File: config.mk
export PLATFORM = ihp-sg13g2
export DESIGN_NAME = operand_select_stage
export DESIGN_NICKNAME = d
export VERILOG_FILES = /design/src/rtl/operand_select_stage.sv
export SDC_FILE = /design/constraint.sdc
export NUM_CORES = 1
export LEC_CHECK = 0
export ABC_AREA = 0
export BUFFER_PORTS_ARGS = -buffer_cell sg13g2_buf_4
export CAP_MARGIN = 20
export CORE_MARGIN = 25
export CORE_UTILIZATION = 30
export CTS_CLUSTER_DIAMETER = 80
export DETAILED_ROUTE_END_ITERATION = 10
export GPL_TIMING_DRIVEN = 0
export SYNTH_ARGS = -nofsm -noshare
export SYNTH_HDL_FRONTEND = slang
export SYNTH_SLANG_ARGS = --single-unit
File: constraint.sdc
create_clock -name clk -period 1.9 [get_ports clk]
set_clock_uncertainty 0.1 [all_clocks]
set_input_delay 0.38 -clock clk [delete_from_list [all_inputs] [get_ports clk]]
set_output_delay 0.38 -clock clk [all_outputs]
set_load 0.005 [all_outputs]
File: src/rtl/operand_select_stage.sv
// operand_select_stage -- N:1 word selector with a registered valid/ready
// output stage. The selected word is held across back-pressure, and strict
// FIFO ordering is kept.
//
// Build option: define OPSEL_SKID_EN to get a 2-entry skid buffer with a
// registered in_ready. Without it the design is a single register stage with
// a combinational in_ready.
//
// Parameters
//   WIDTH   data word width
//   NUM_IN  number of input lanes (>= 2)
//   SEL_W   derived select width, max(1, $clog2(NUM_IN)); not overridable
// Ports
//   clk, rst_n          clock, async active-low reset
//   in_valid/in_ready   upstream handshake; sel and data_in are sampled on accept
//   sel                 lane index; lane k = data_in[k*WIDTH +: WIDTH]
//   data_in             flattened input lanes
//   out_valid/out_ready downstream handshake
//   out_data            registered selected word
//   sel_err             sticky flag, set when an accepted sel >= NUM_IN
//   clr_err             synchronous clear of sel_err; a set in the same cycle wins

// Per-lane select: passes its lane through only when it is addressed.
module operand_select_lane #(
  parameter int WIDTH = 32,
  parameter int SEL_W = 2,
  parameter int IDX   = 0
) (
  input  logic [SEL_W-1:0] sel,
  input  logic [WIDTH-1:0] lane,
  output logic [WIDTH-1:0] masked
);
  assign masked = (sel == SEL_W'(IDX)) ? lane : '0;
endmodule

module operand_select_stage #(
  parameter  int WIDTH  = 32,
  parameter  int NUM_IN = 4,
  localparam int SEL_W  = (NUM_IN > 1) ? $clog2(NUM_IN) : 1
) (
  input  logic                    clk,
  input  logic                    rst_n,
  input  logic                    in_valid,
  output logic                    in_ready,
  input  logic [SEL_W-1:0]        sel,
  input  logic [NUM_IN*WIDTH-1:0] data_in,
  output logic                    out_valid,
  input  logic                    out_ready,
  output logic [WIDTH-1:0]        out_data,
  output logic                    sel_err,
  input  logic                    clr_err
);

  localparam logic [SEL_W:0] NUM_IN_W = (SEL_W+1)'(NUM_IN);

  // The encoding lets out_valid (bit 0) and the SKID-mode in_ready (~bit 1)
  // come straight off state flops.
  typedef enum logic [1:0] {
    EMPTY = 2'b00,
    ONE   = 2'b01,
    FULL  = 2'b11
  } state_t;

  state_t state_q, state_d;

  // Lane mux: OR of masked lanes. An out-of-range select matches no lane, so
  // the word falls to zero without extra logic.
  logic [NUM_IN-1:0][WIDTH-1:0] masked;
  logic [WIDTH-1:0]             sel_word;
  logic                         sel_oor;

  for (genvar k = 0; k < NUM_IN; k++) begin : g_lane
    operand_select_lane #(.WIDTH(WIDTH), .SEL_W(SEL_W), .IDX(k)) u_lane (
      .sel    (sel),
      .lane   (data_in[k*WIDTH +: WIDTH]),
      .masked (masked[k])
    );
  end

  always_comb begin
    sel_word = '0;
    for (int k = 0; k < NUM_IN; k++) sel_word |= masked[k];
  end

  assign sel_oor = ({1'b0, sel} >= NUM_IN_W);

  logic accept, pop, load_main;

  assign out_valid = state_q[0];
`ifdef OPSEL_SKID_EN
  assign in_ready  = ~state_q[1];
`else
  assign in_ready  = ~state_q[0] | out_ready;
`endif
  assign accept = in_valid & in_ready;
  assign pop    = out_valid & out_ready;

`ifdef OPSEL_SKID_EN
  logic             load_skid, skid_to_main;
  logic [WIDTH-1:0] skid_q;
`endif

  always_comb begin
    state_d   = state_q;
    load_main = 1'b0;
`ifdef OPSEL_SKID_EN
    load_skid    = 1'b0;
    skid_to_main = 1'b0;
`endif
    case (state_q)
      EMPTY: if (accept) begin
        state_d   = ONE;
        load_main = 1'b1;
      end
      ONE: begin
        // Pass-through: the old word leaves and the new one takes its place.
        if (accept && pop) load_main = 1'b1;
`ifdef OPSEL_SKID_EN
        else if (accept) begin
          state_d   = FULL;
          load_skid = 1'b1;
        end
`endif
        else if (pop) state_d = EMPTY;
      end
`ifdef OPSEL_SKID_EN
      // in_ready is low here, so only a drain can happen.
      FULL: if (pop) begin
        state_d      = ONE;
        skid_to_main = 1'b1;
      end
`endif
      default: state_d = EMPTY;
    endcase
  end

  always_ff @(posedge clk or negedge rst_n) begin
    if (!rst_n) begin
      state_q  <= EMPTY;
      out_data <= '0;
    end else begin
      state_q <= state_d;
      if (load_main) out_data <= sel_word;
`ifdef OPSEL_SKID_EN
      else if (skid_to_main) out_data <= skid_q;
`endif
    end
  end

`ifdef OPSEL_SKID_EN
  always_ff @(posedge clk or negedge rst_n) begin
    if (!rst_n)         skid_q <= '0;
    else if (load_skid) skid_q <= sel_word;
  end
`endif

  always_ff @(posedge clk or negedge rst_n) begin
    if (!rst_n)                 sel_err <= 1'b0;
    else if (accept && sel_oor) sel_err <= 1'b1;
    else if (clr_err)           sel_err <= 1'b0;
  end

endmodule

# == Word-level counts from Yosys, hierarchy flattened ==
# Cells that the tools add are included.
# word_totals
ff_bits,34
output_inout_bits,35
# op_classes
n_eq_ne,7
mux,11
bitwise,7
n_reduce_logical,4
# ops
op,count
$mux 32,4
$or 32x32->32,3
$mux 2,3
$ne 2x2->1 const B,3
$eq 2x1->1 const B,2
$eq 2x2->1 const B,2
$logic_not 2->1,2
$pmux 2 s2,1
$reduce_and 3->1,1
$and 1x1->1,2
$mux 1,2
$pmux 1 s2,1
$logic_and 1x1->1,1
$not 1->1,1
$or 1x1->1,1

# == Longest topological paths before layout ==
# Gate-level depths: netlist of the first run.
# logic_depth
ltp_word,6
mapped_depth,4
depth_no_buf,3

# == By module ==
# From an unflattened synthesis of the first run, not the netlist that was laid out.
# hier_totals
cells_unflattened,251
hier_area_um2,4370.9
# modules_own_cells
mod,instances,cells_per_inst,area_per_inst_um2,seq_area_each_um2
operand_select_stage,1,105,2785.1,1616.6
operand_select_lane at g_lane[1].u_lane ...,2,36,346.6,0.0
operand_select_lane at g_lane[3].u_lane,1,38,547.9,0.0
operand_select_lane at g_lane[0].u_lane,1,36,344.7,0.0

# == Least setup slack after synthesis of the first run ==
# OpenSTA, ideal clock, no wires.
# synth_timing
path_type,input to register
from,input port sel[0]
to,register out_data[0]
setup_ns,0.122
arrival_ns,0.862
required_time_ns,1.678
setup_slack_ns,0.816
stages,4
cell_sequence,buf_8 buf_16 mux4_1 mux2_1
# synth_between
elab_chain_cells,5
word_cells_on_any_way,11
# synth_lines
item,line_no,source
from (decl),45,"input logic [SEL_W-1:0] sel,"
$eq 2x1->1 / $logic_not 2->1 (equally long branches),33,assign masked = (sel == SEL_W'(IDX)) ? lane : '0;
$mux 32,33,
$or 32x32->32 (2 in series),82,for (int k = 0; k < NUM_IN; k++) sel_word |= masked[k];
$or 32x32->32 *,82,
to (signal assigned),143,if (load_main) out_data <= sel_word;
to (decl),49,"output logic [WIDTH-1:0] out_data,"
# Every way passes the cells marked *; elsewhere a longest branch is shown, timed or not.
# A chain may end at the register's enable or synchronous reset.

# == Final worst setup path of the first run ==
# layout_timing
from,input port sel[0]
to,register out_data[31]
# The elaborated chain is that of the path after synthesis.

==> results of run 1 <==
==> cells by family after synthesis <==
family        after synthesis  share of synthesized area, %
mux                        64                          48.3
flops                      33                          43.3
buf+inv                    12                          7.33
simple gates                3                         0.923
other cells                 1                         0.194
==> per-layer routing <==
metal | vias to the layer above | part of all wire, %
Metal5 | - | 0
Metal4 | 0 | 1.1
Metal3 | 12 | 44
Metal2 | 762 | 55
Metal1 | 908 | -
==> flip-flops by register name (all words and copies together) (netlist names) <==
name	count
out_data	32
state_q	1
==> per-stage QoR <==
step           setup WS (ns)  utilization (%)  std cells
2_1_floorplan          0.816                -        113
3_3_place_gp           0.693             50.4        278
3_5_place_dp           0.338             51.3        292
4_1_cts                0.573             52.7        308
5_1_grt                0.529             52.7        308
6_report               0.574             52.7        308
==> critical path, stage by stage <==
cell and delay (ns):
buf_8 0.08, buf_16 0.08, buf_1 0.33, mux4_1 0.34
mux2_1 0.12
==> layout make-up <==
class | count | area, um2 | area share [%]
Buffer | 12 | 274 | 4.28
Clock inverter | 7 | 38.1 | 0.595
Clock buffer | 9 | 131 | 2.04
Multi-Input combinational cell | 67 | 1840 | 28.7
Timing Repair Buffer | 179 | 2500 | 39.0
Tie cell | 1 | 7.26 | 0.113
Sequential cell | 33 | 1620 | 25.3
==> report_power, final <==
group	switching [uW]	internal (uW)
Clock	176	184
Sequential	45.5	1090
Combinational	152	425
==> how the worst max path moves through the flow <==
stage	startpoint	to	slack, ns	depth (start not counted)
global route	sel[0]	out_data[31]	0.53	5
finish	sel[0]	out_data[31]	0.57	5
global placement	sel[1]	out_data[14]	0.69	4
detailed placement	sel[0]	out_data[31]	0.34	5
floorplan	sel[0]	out_data[0]	0.82	4
CTS	sel[0]	out_data[31]	0.57	5
==> cells in the final DEF (no fill, tap or decap) <==
cell      count
mux2_1       30
nand2b_2      1
buf_1        15
nand2b_1      1
buf_2         4
dfrbpq_1     33
mux2_2        2
buf_16        3
buf_8         4
tielo         1
nand2_2       1
buf_4       174
mux4_1       32
inv_1         7
==> flow_summary_export.csv, run 1 <==
group,metric,value,unit
sta,post-route-period-util,69.8,%
logic_synthesis,synthCells,113,
critical_path,reg2reg_to,"out_data[27]",
finish,area_growth,71.3,%
clock_tree,cts_buffers,9,
detailed_routing,drcViolationCount,0,
logic_synthesis,yosys_warnings,1,
critical_path,cp.arrival,1.33,ns
floorplan,initial_core_util,30.7,%
grt,grt_pass1_wl,17900,um
floorplan,dieWidth,162,um
grt,overflow,0,
placed_design,io_buffers,165,
clock_tree,clk_path_buf_depth,2,
detailed_routing,drt-metal2-wl,6960,um
critical_path,cp.required,1.90,ns
sta,finalHoldViolCount,0,
power,irDropWorstVdd,4370,uV
critical_path,critPathCaptureType,"flop",
finish,fillers,636,
logic_synthesis,syn_area,0.00374,mm2
grt,grt_pass1_vias,2065,
finish,diodes,0,
detailed_routing,routed_wl,12700,um
grt,grt_util_metal4,0,%
clock_tree,ctsHtreeMaxLevel,3,
logic_synthesis,yosys-top-cells-count,"dfrbpq_1 (33), mux4_1 (32), mux2_1 (30)",
logic_synthesis,synth_nets,248,
detailed_routing,antenna_left,0,
detailed_routing,drt_iter0_drc,79,
finish,layout-drive-gt1-share,61.4,%
run_status,outcome,"completed",
critical_path,path_max_fanout,8,
detailed_routing,first_pass_iters,4,
floorplan,core,0.0122,mm2
placed_design,gp_congestion,0.594,
logic_synthesis,synthTopCellsByArea,"dfrbpq_1 (43%), mux4_1 (33%), mux2_1 (15%)",
power,total_power,2070,uW
sta,slew_violations,0,
power,p_leak,0.432,uW
detailed_routing,vias,1682,
logic_synthesis,ys_types,12,
floorplan,die_area,0.0261,mm2
grt,grt_max_degree,9,
grt,gr-usage-all-layers,6.67,%
critical_path,start_kind,"input port",
logic_synthesis,ys_ff_latch,33,
logic_synthesis,synth_flop_cell,"dfrbpq_1",
sta,holdWs,0.221,ns
sta,tightest_slew,0.411,ns
floorplan,die_h,162,um
finish,design_area,0.00640,mm2
critical_path,r2r-start,"state_q[0]",
logic_synthesis,yosysMostFrequentCell,"dfrbpq_1",
clock_tree,cts_resized,0,
clock_tree,cts_tree,"built",
clock_tree,cts.sinks,33,
grt,antenna_found_initial,0,
finish,layout.nets,438,
clock_tree,clkTransAtPathRegs,0.04,ns
sta,finalSetupTns,0,ns
sta,max_freq,0.754,GHz
worst_hold_path,whs_path_depth,1,
sta,slew_headroom,83.6,%
placed_design,dp_hpwl,11400,um
logic_synthesis,ys_seq_area_share,43.3,%
worst_hold_path,hold_path_class,"reg -> reg",
logic_synthesis,synth_top_area_share,43.3,%
detailed_routing,wl_metal4,144,um
sta,drv_fanout,0,
grt,grt_use_metal3,10.4,%
worst_hold_path,whs_endpoint,"out_data[25]",
critical_path,rrSetupSlack,0.76,ns
power,p_per_area,324,mW/mm2
placed_design,place_area,0.00623,mm2
sta,post-route-min-period,1.33,ns
sta,setup_viol_count_final,0,
grt,metal2_usage,17.1,%
logic_synthesis,syn_area_per_cell,33.1,um2
clock_tree,holdBufCountCts,0,
clock_tree,insertion_delay,0.22,ns
critical_path,reg2reg_depth,5,
logic_synthesis,yosys.area.top_type,"dfrbpq_1",
sta,rsz0062_at_grt,"no",
floorplan,tap_cells,0,
clock_tree,root_buffer,"buf_4",
floorplan,core.rowCount,29,
grt,top_usage_layer,"Metal2",
run,cap_violations,0,
worst_hold_path,min_from,"out_data[25]",
detailed_routing,route.metal3.wl,5570,um
clock_tree,cts_setup_buffers,0,
critical_path,path_class,"in -> reg",
floorplan,design.portCount,170,
detailed_routing,vias_per_cell,5.46,
detailed_routing,routedWlPerCell,41.1,um
No activity file was read; power rests on OpenSTA's default activity.
==> inputs of run 2 (changes only) <==
Clock period 1.9 ns to 1.2 ns, I/O delays scaled along.
==> flow_summary_export.csv, run 2 (synthesis gave the netlist of run 1 again) <==
group,metric,value,unit
run_status,outcome,"completed",
finish,layout-drive-gt1-share,62.7,%
floorplan,tap_cells,0,
clock_tree,root_buffer,"buf_4",
detailed_routing,vias,1664,
sta,drv_fanout,0,
finish,top_regs,"out_data (32), state_q (1)",
critical_path,cp.arrival,1.18,ns
critical_path,critPathCaptureType,"flop",
clock_tree,cts_tree,"built",
placed_design,dpl.cell_count,292,
finish,largest_reg_flops,32,
clock_tree,holdBufCountCts,0,
power,p_leak,0.432,uW
sta,holdWs,0.0804,ns
detailed_routing,route.metal3.wl,5560,um
floorplan,die_area,0.0261,mm2
power,irDropWorstVdd,6940,uV
grt,overflow,0,
clock_tree,insertion_delay,0.22,ns
finish,layout.cells.non_filler,308,
placed_design,io_buffers,165,
detailed_routing,drcViolationCount,0,
sta,slew_headroom,84.0,%
grt,grt_max_degree,9,
finish,regArea,0.00162,mm2
finish,diodes,0,
sta,rsz0062_at_grt,"no",
detailed_routing,dr.max_layer_used,"Metal4",
finish,finish.utilization,52.7,%
finish,fillers,635,
grt,grt_pass1_vias,2065,
sta,max_freq,0.858,GHz
sta,post-route-period-util,97.1,%
worst_hold_path,hold_path_class,"in -> reg",
critical_path,cp.required,1.21,ns
floorplan,initial_core_util,30.7,%
sta,slew_violations,0,
sta,tightest_slew,0.401,ns
floorplan,core,0.0122,mm2
sta,setup_viol_count_final,0,
detailed_routing,drt-metal2-wl,7020,um
placed_design,gp_congestion,0.594,
detailed_routing,antenna_left,0,
floorplan,dieWidth,162,um
critical_path,path_class,"in -> reg",
detailed_routing,vias_per_cell,5.40,
detailed_routing,first_pass_iters,4,
grt,grt_pass1_wl,17900,um
finish,layout_common_cells,"buf_4 (174), dfrbpq_1 (33), mux4_1 (32)",
sta,finalSetupTns,0,ns
finish,layout.nets,438,
sta,post-route-min-period,1.17,ns
critical_path,path_max_fanout,8,
placed_design,dp_hpwl,11400,um
clock_tree,clk_path_buf_depth,2,
detailed_routing,drt_iter0_drc,90,
critical_path,start_kind,"input port",
floorplan,design.portCount,170,
power,total_power,3280,uW
sta,finalHoldViolCount,0,
grt,antenna_found_initial,0,
floorplan,die_h,162,um
clock_tree,ctsHtreeMaxLevel,3,
finish,area_growth,71.5,%
clock_tree,clkTransAtPathRegs,0.04,ns
power,p_per_area,512,mW/mm2
detailed_routing,wl_metal4,109,um
detailed_routing,routedWlPerCell,41.2,um
finish,multiInputGateArea,0.00184,mm2
clock_tree,cts_buffers,9,
finish,final_common_cell,"buf_4",
finish,regMostFlops,"out_data",
floorplan,core.rowCount,29,
detailed_routing,routed_wl,12700,um
grt,gr-usage-all-layers,6.67,%
run,cap_violations,0,
clock_tree,cts.sinks,33,
run 2: changes by cell type in the layout (fill, tap and decap cells not counted):
| cell | delta |
|---|---|
| buf_2 | +4 |
| buf_1 | -4 |
run 2: worst paths after layout:
check	startpoint	end	slack [ns]	cells past startpoint
max in group asynchronous	rst_n	out_data[11]	0.14	4
worst max register to register	state_q[0]	out_data[15]	0.15	5
worst min-delay path	in_valid	state_q[0]	0.08	2
worst min register to register	out_data[25]	out_data[25]	0.22	1
worst max-delay path	sel[0]	out_data[23]	0.03	5
min in group asynchronous	rst_n	out_data[22]	0.29	2
run 2: final cells by class:
type / count / share of cell area (%)
Sequential cell: 33 / 25.2
Clock inverter: 7 / 0.595
Timing Repair Buffer: 179 / 39.1
Clock buffer: 9 / 2.04
Multi-Input combinational cell: 67 / 28.7
Buffer: 12 / 4.28
Tie cell: 1 / 0.113
run 2: worst max-delay path, stage by stage:
cell	delay, ns
buf_8	0.08
buf_16	0.08
buf_1	0.32
mux4_1	0.34
mux2_1	0.12
run 2: timing repair:
action,4_1_cts,5_1_grt
endpoints found under the setup margin,0,24
gates resized for setup,0,4
setup buffers,0,0
hold endpoints to repair,0,0
run 2: through the flow:
| step | worst slack (ns) | cell area, um2 |
|---|---|---|
| 2_1_floorplan | 0.256 | 3740 |
| 3_3_place_gp | 0.133 | 6130 |
| 3_5_place_dp | -0.222 | 6230 |
| 4_1_cts | 0.0128 | 6400 |
| 5_1_grt | 0.00941 | 6410 |
| 6_report | 0.0345 | 6410 |
run 2: layer usage:
metal   up-vias  global-route usage [%]
Metal1      906                       -
Metal3       10                    10.4
Metal4        0                       0
Metal2      748                    17.1
Metal5        -                       0
run 2: power by group:
part / total (uW) / switching, uW / internal [uW]
Combinational: 915 / 242 / 673
Sequential: 1800 / 72.4 / 1730
Clock: 568 / 276 / 292
==> inputs of run 3 (changes only) <==
Settings changed: MAX_ROUTING_LAYER from default to Metal4.
==> flow_summary_export.csv, run 3 (synthesis gave the netlist of run 1 again) <==
group,metric,value,unit
run_status,outcome,"completed",
sta,slew_headroom,83.6,%
detailed_routing,wl_metal4,97,um
critical_path,slowest_stage,"mux4_1",
detailed_routing,vias,1682,
critical_path,path_class,"in -> reg",
detailed_routing,routedWlPerCell,41.3,um
floorplan,core,0.0122,mm2
floorplan,die_area,0.0261,mm2
sta,drv_fanout,0,
sta,setup_slack,0.0238,ns
run,cap_violations,0,
worst_hold_path,whs_path_depth,2,
floorplan,design.portCount,170,
power,total_power,3280,uW
sta,post-route-min-period,1.18,ns
sta,rsz0062_at_grt,"no",
floorplan,initial_core_util,30.7,%
sta,max_freq,0.850,GHz
finish,fillers,635,
detailed_routing,vias_per_cell,5.46,
sta,tightest_slew,0.410,ns
detailed_routing,antenna_left,0,
detailed_routing,routed_wl,12700,um
power,irDropWorstVdd,6940,uV
grt,overflow,0,
detailed_routing,drt-metal2-wl,7030,um
grt,grt_pass1_wl,18000,um
clock_tree,insertion_delay,0.22,ns
critical_path,cp.arrival,1.19,ns
clock_tree,clkTransAtPathRegs,0.04,ns
critical_path,path_max_fanout,8,
detailed_routing,first_pass_iters,4,
finish,largest_reg_flops,32,
placed_design,dp_slack,-0.222,ns
clock_tree,ctsHtreeMaxLevel,3,
finish,final_common_cell,"buf_4",
sta,post-route-period-util,98.0,%
sta,setup_viol_count_final,0,
placed_design,dp_hpwl,11400,um
grt,grt_max_degree,9,
power,p_leak,0.432,uW
grt,antenna_found_initial,0,
sta,finalSetupTns,0,ns
sta,finalHoldViolCount,0,
clock_tree,cts_tree,"built",
power,p_per_area,512,mW/mm2
critical_path,critPathCaptureType,"flop",
finish,layout_common_cells,"buf_4 (174), dfrbpq_1 (33), mux4_1 (32)",
critical_path,reg2reg_depth,5,
critical_path,start_kind,"input port",
finish,top_regs,"out_data (32), state_q (1)",
clock_tree,cts.sinks,33,
finish,regMostFlops,"out_data",
finish,diodes,0,
clock_tree,cts_buffers,9,
clock_tree,clk_path_buf_depth,2,
detailed_routing,drt_iter0_drc,94,
clock_tree,root_buffer,"buf_4",
detailed_routing,route.metal3.wl,5580,um
critical_path,path_cells,"buf_8 > buf_16 > buf_1 > mux4_1 > mux2_1",
floorplan,tap_cells,0,
placed_design,io_buffers,165,
finish,layout.nets,438,
grt,grt_pass1_vias,2079,
placed_design,gp_congestion,0.744,
finish,layout-drive-gt1-share,62.7,%
grt,gr-usage-all-layers,9.27,%
critical_path,cp.required,1.21,ns
sta,slew_violations,0,
worst_hold_path,hold_path_class,"in -> reg",
floorplan,dieWidth,162,um
finish,area_growth,71.5,%
floorplan,core.rowCount,29,
detailed_routing,drcViolationCount,0,
critical_path,cp_slowest_stage_delay,0.34,ns
sta,holdWs,0.0809,ns
floorplan,die_h,162,um
clock_tree,holdBufCountCts,0,
==> run 3: cell counts in the layout (fill, tap and decap cells not counted) <==
Identical to the previous run, type by type.
==> run 3: worst max-delay path: cells and delay by family <==
family / cells / cell delay [ns]
buf+inv: 3 / 0.49
mux: 2 / 0.46
==> run 3: final cells by class <==
type | count | area, um2 | area share, %
Multi-Input combinational cell | 67 | 1840 | 28.7
Buffer | 12 | 274 | 4.28
Clock inverter | 7 | 38.1 | 0.595
Timing Repair Buffer | 179 | 2500 | 39.1
Clock buffer | 9 | 131 | 2.04
Sequential cell | 33 | 1620 | 25.2
Tie cell | 1 | 7.26 | 0.113
==> run 3: path summary, 6_finish.rpt <==
kind | startpoint | to | slack, ns
setup / recovery | sel[0] | out_data[23] | 0.02
hold / removal | in_valid | state_q[0] | 0.08
setup reg to reg | state_q[0] | out_data[15] | 0.15
hold reg to reg | out_data[1] | out_data[1] | 0.22
max in group asynchronous | rst_n | out_data[18] | 0.14
min in group asynchronous | rst_n | out_data[22] | 0.29
==> run 3: report_power, final <==
group          switching (uW)  internal (uW)  total [uW]
Sequential               72.8           1730        1800
Clock                     277            292         569
Combinational             240            673         913
Total                     589           2690        3280
==> run 3: routing by layer <==
metal	vias to the layer above	part of all wire [%]	GRT usage, %
Metal1	904	-	-
Metal4	0	0.76	0
Metal2	764	55	17.2
Metal5	-	0	-
Metal3	14	44	10.3
==> run 3: through the flow <==
step                utilization (%)  cells  instance area (um2)
floorplan                         -    113                 3740
global placement               50.4    278                 6130
detailed placement             51.3    292                 6230
CTS                            52.7    308                 6400
global route                   52.7    308                 6410
finish                         52.7    308                 6410
==> run 3: timing repair <==
action                                  CTS  global route
resized for setup                         0             4
endpoints found under the setup margin    0            24
setup buffers                             0             0
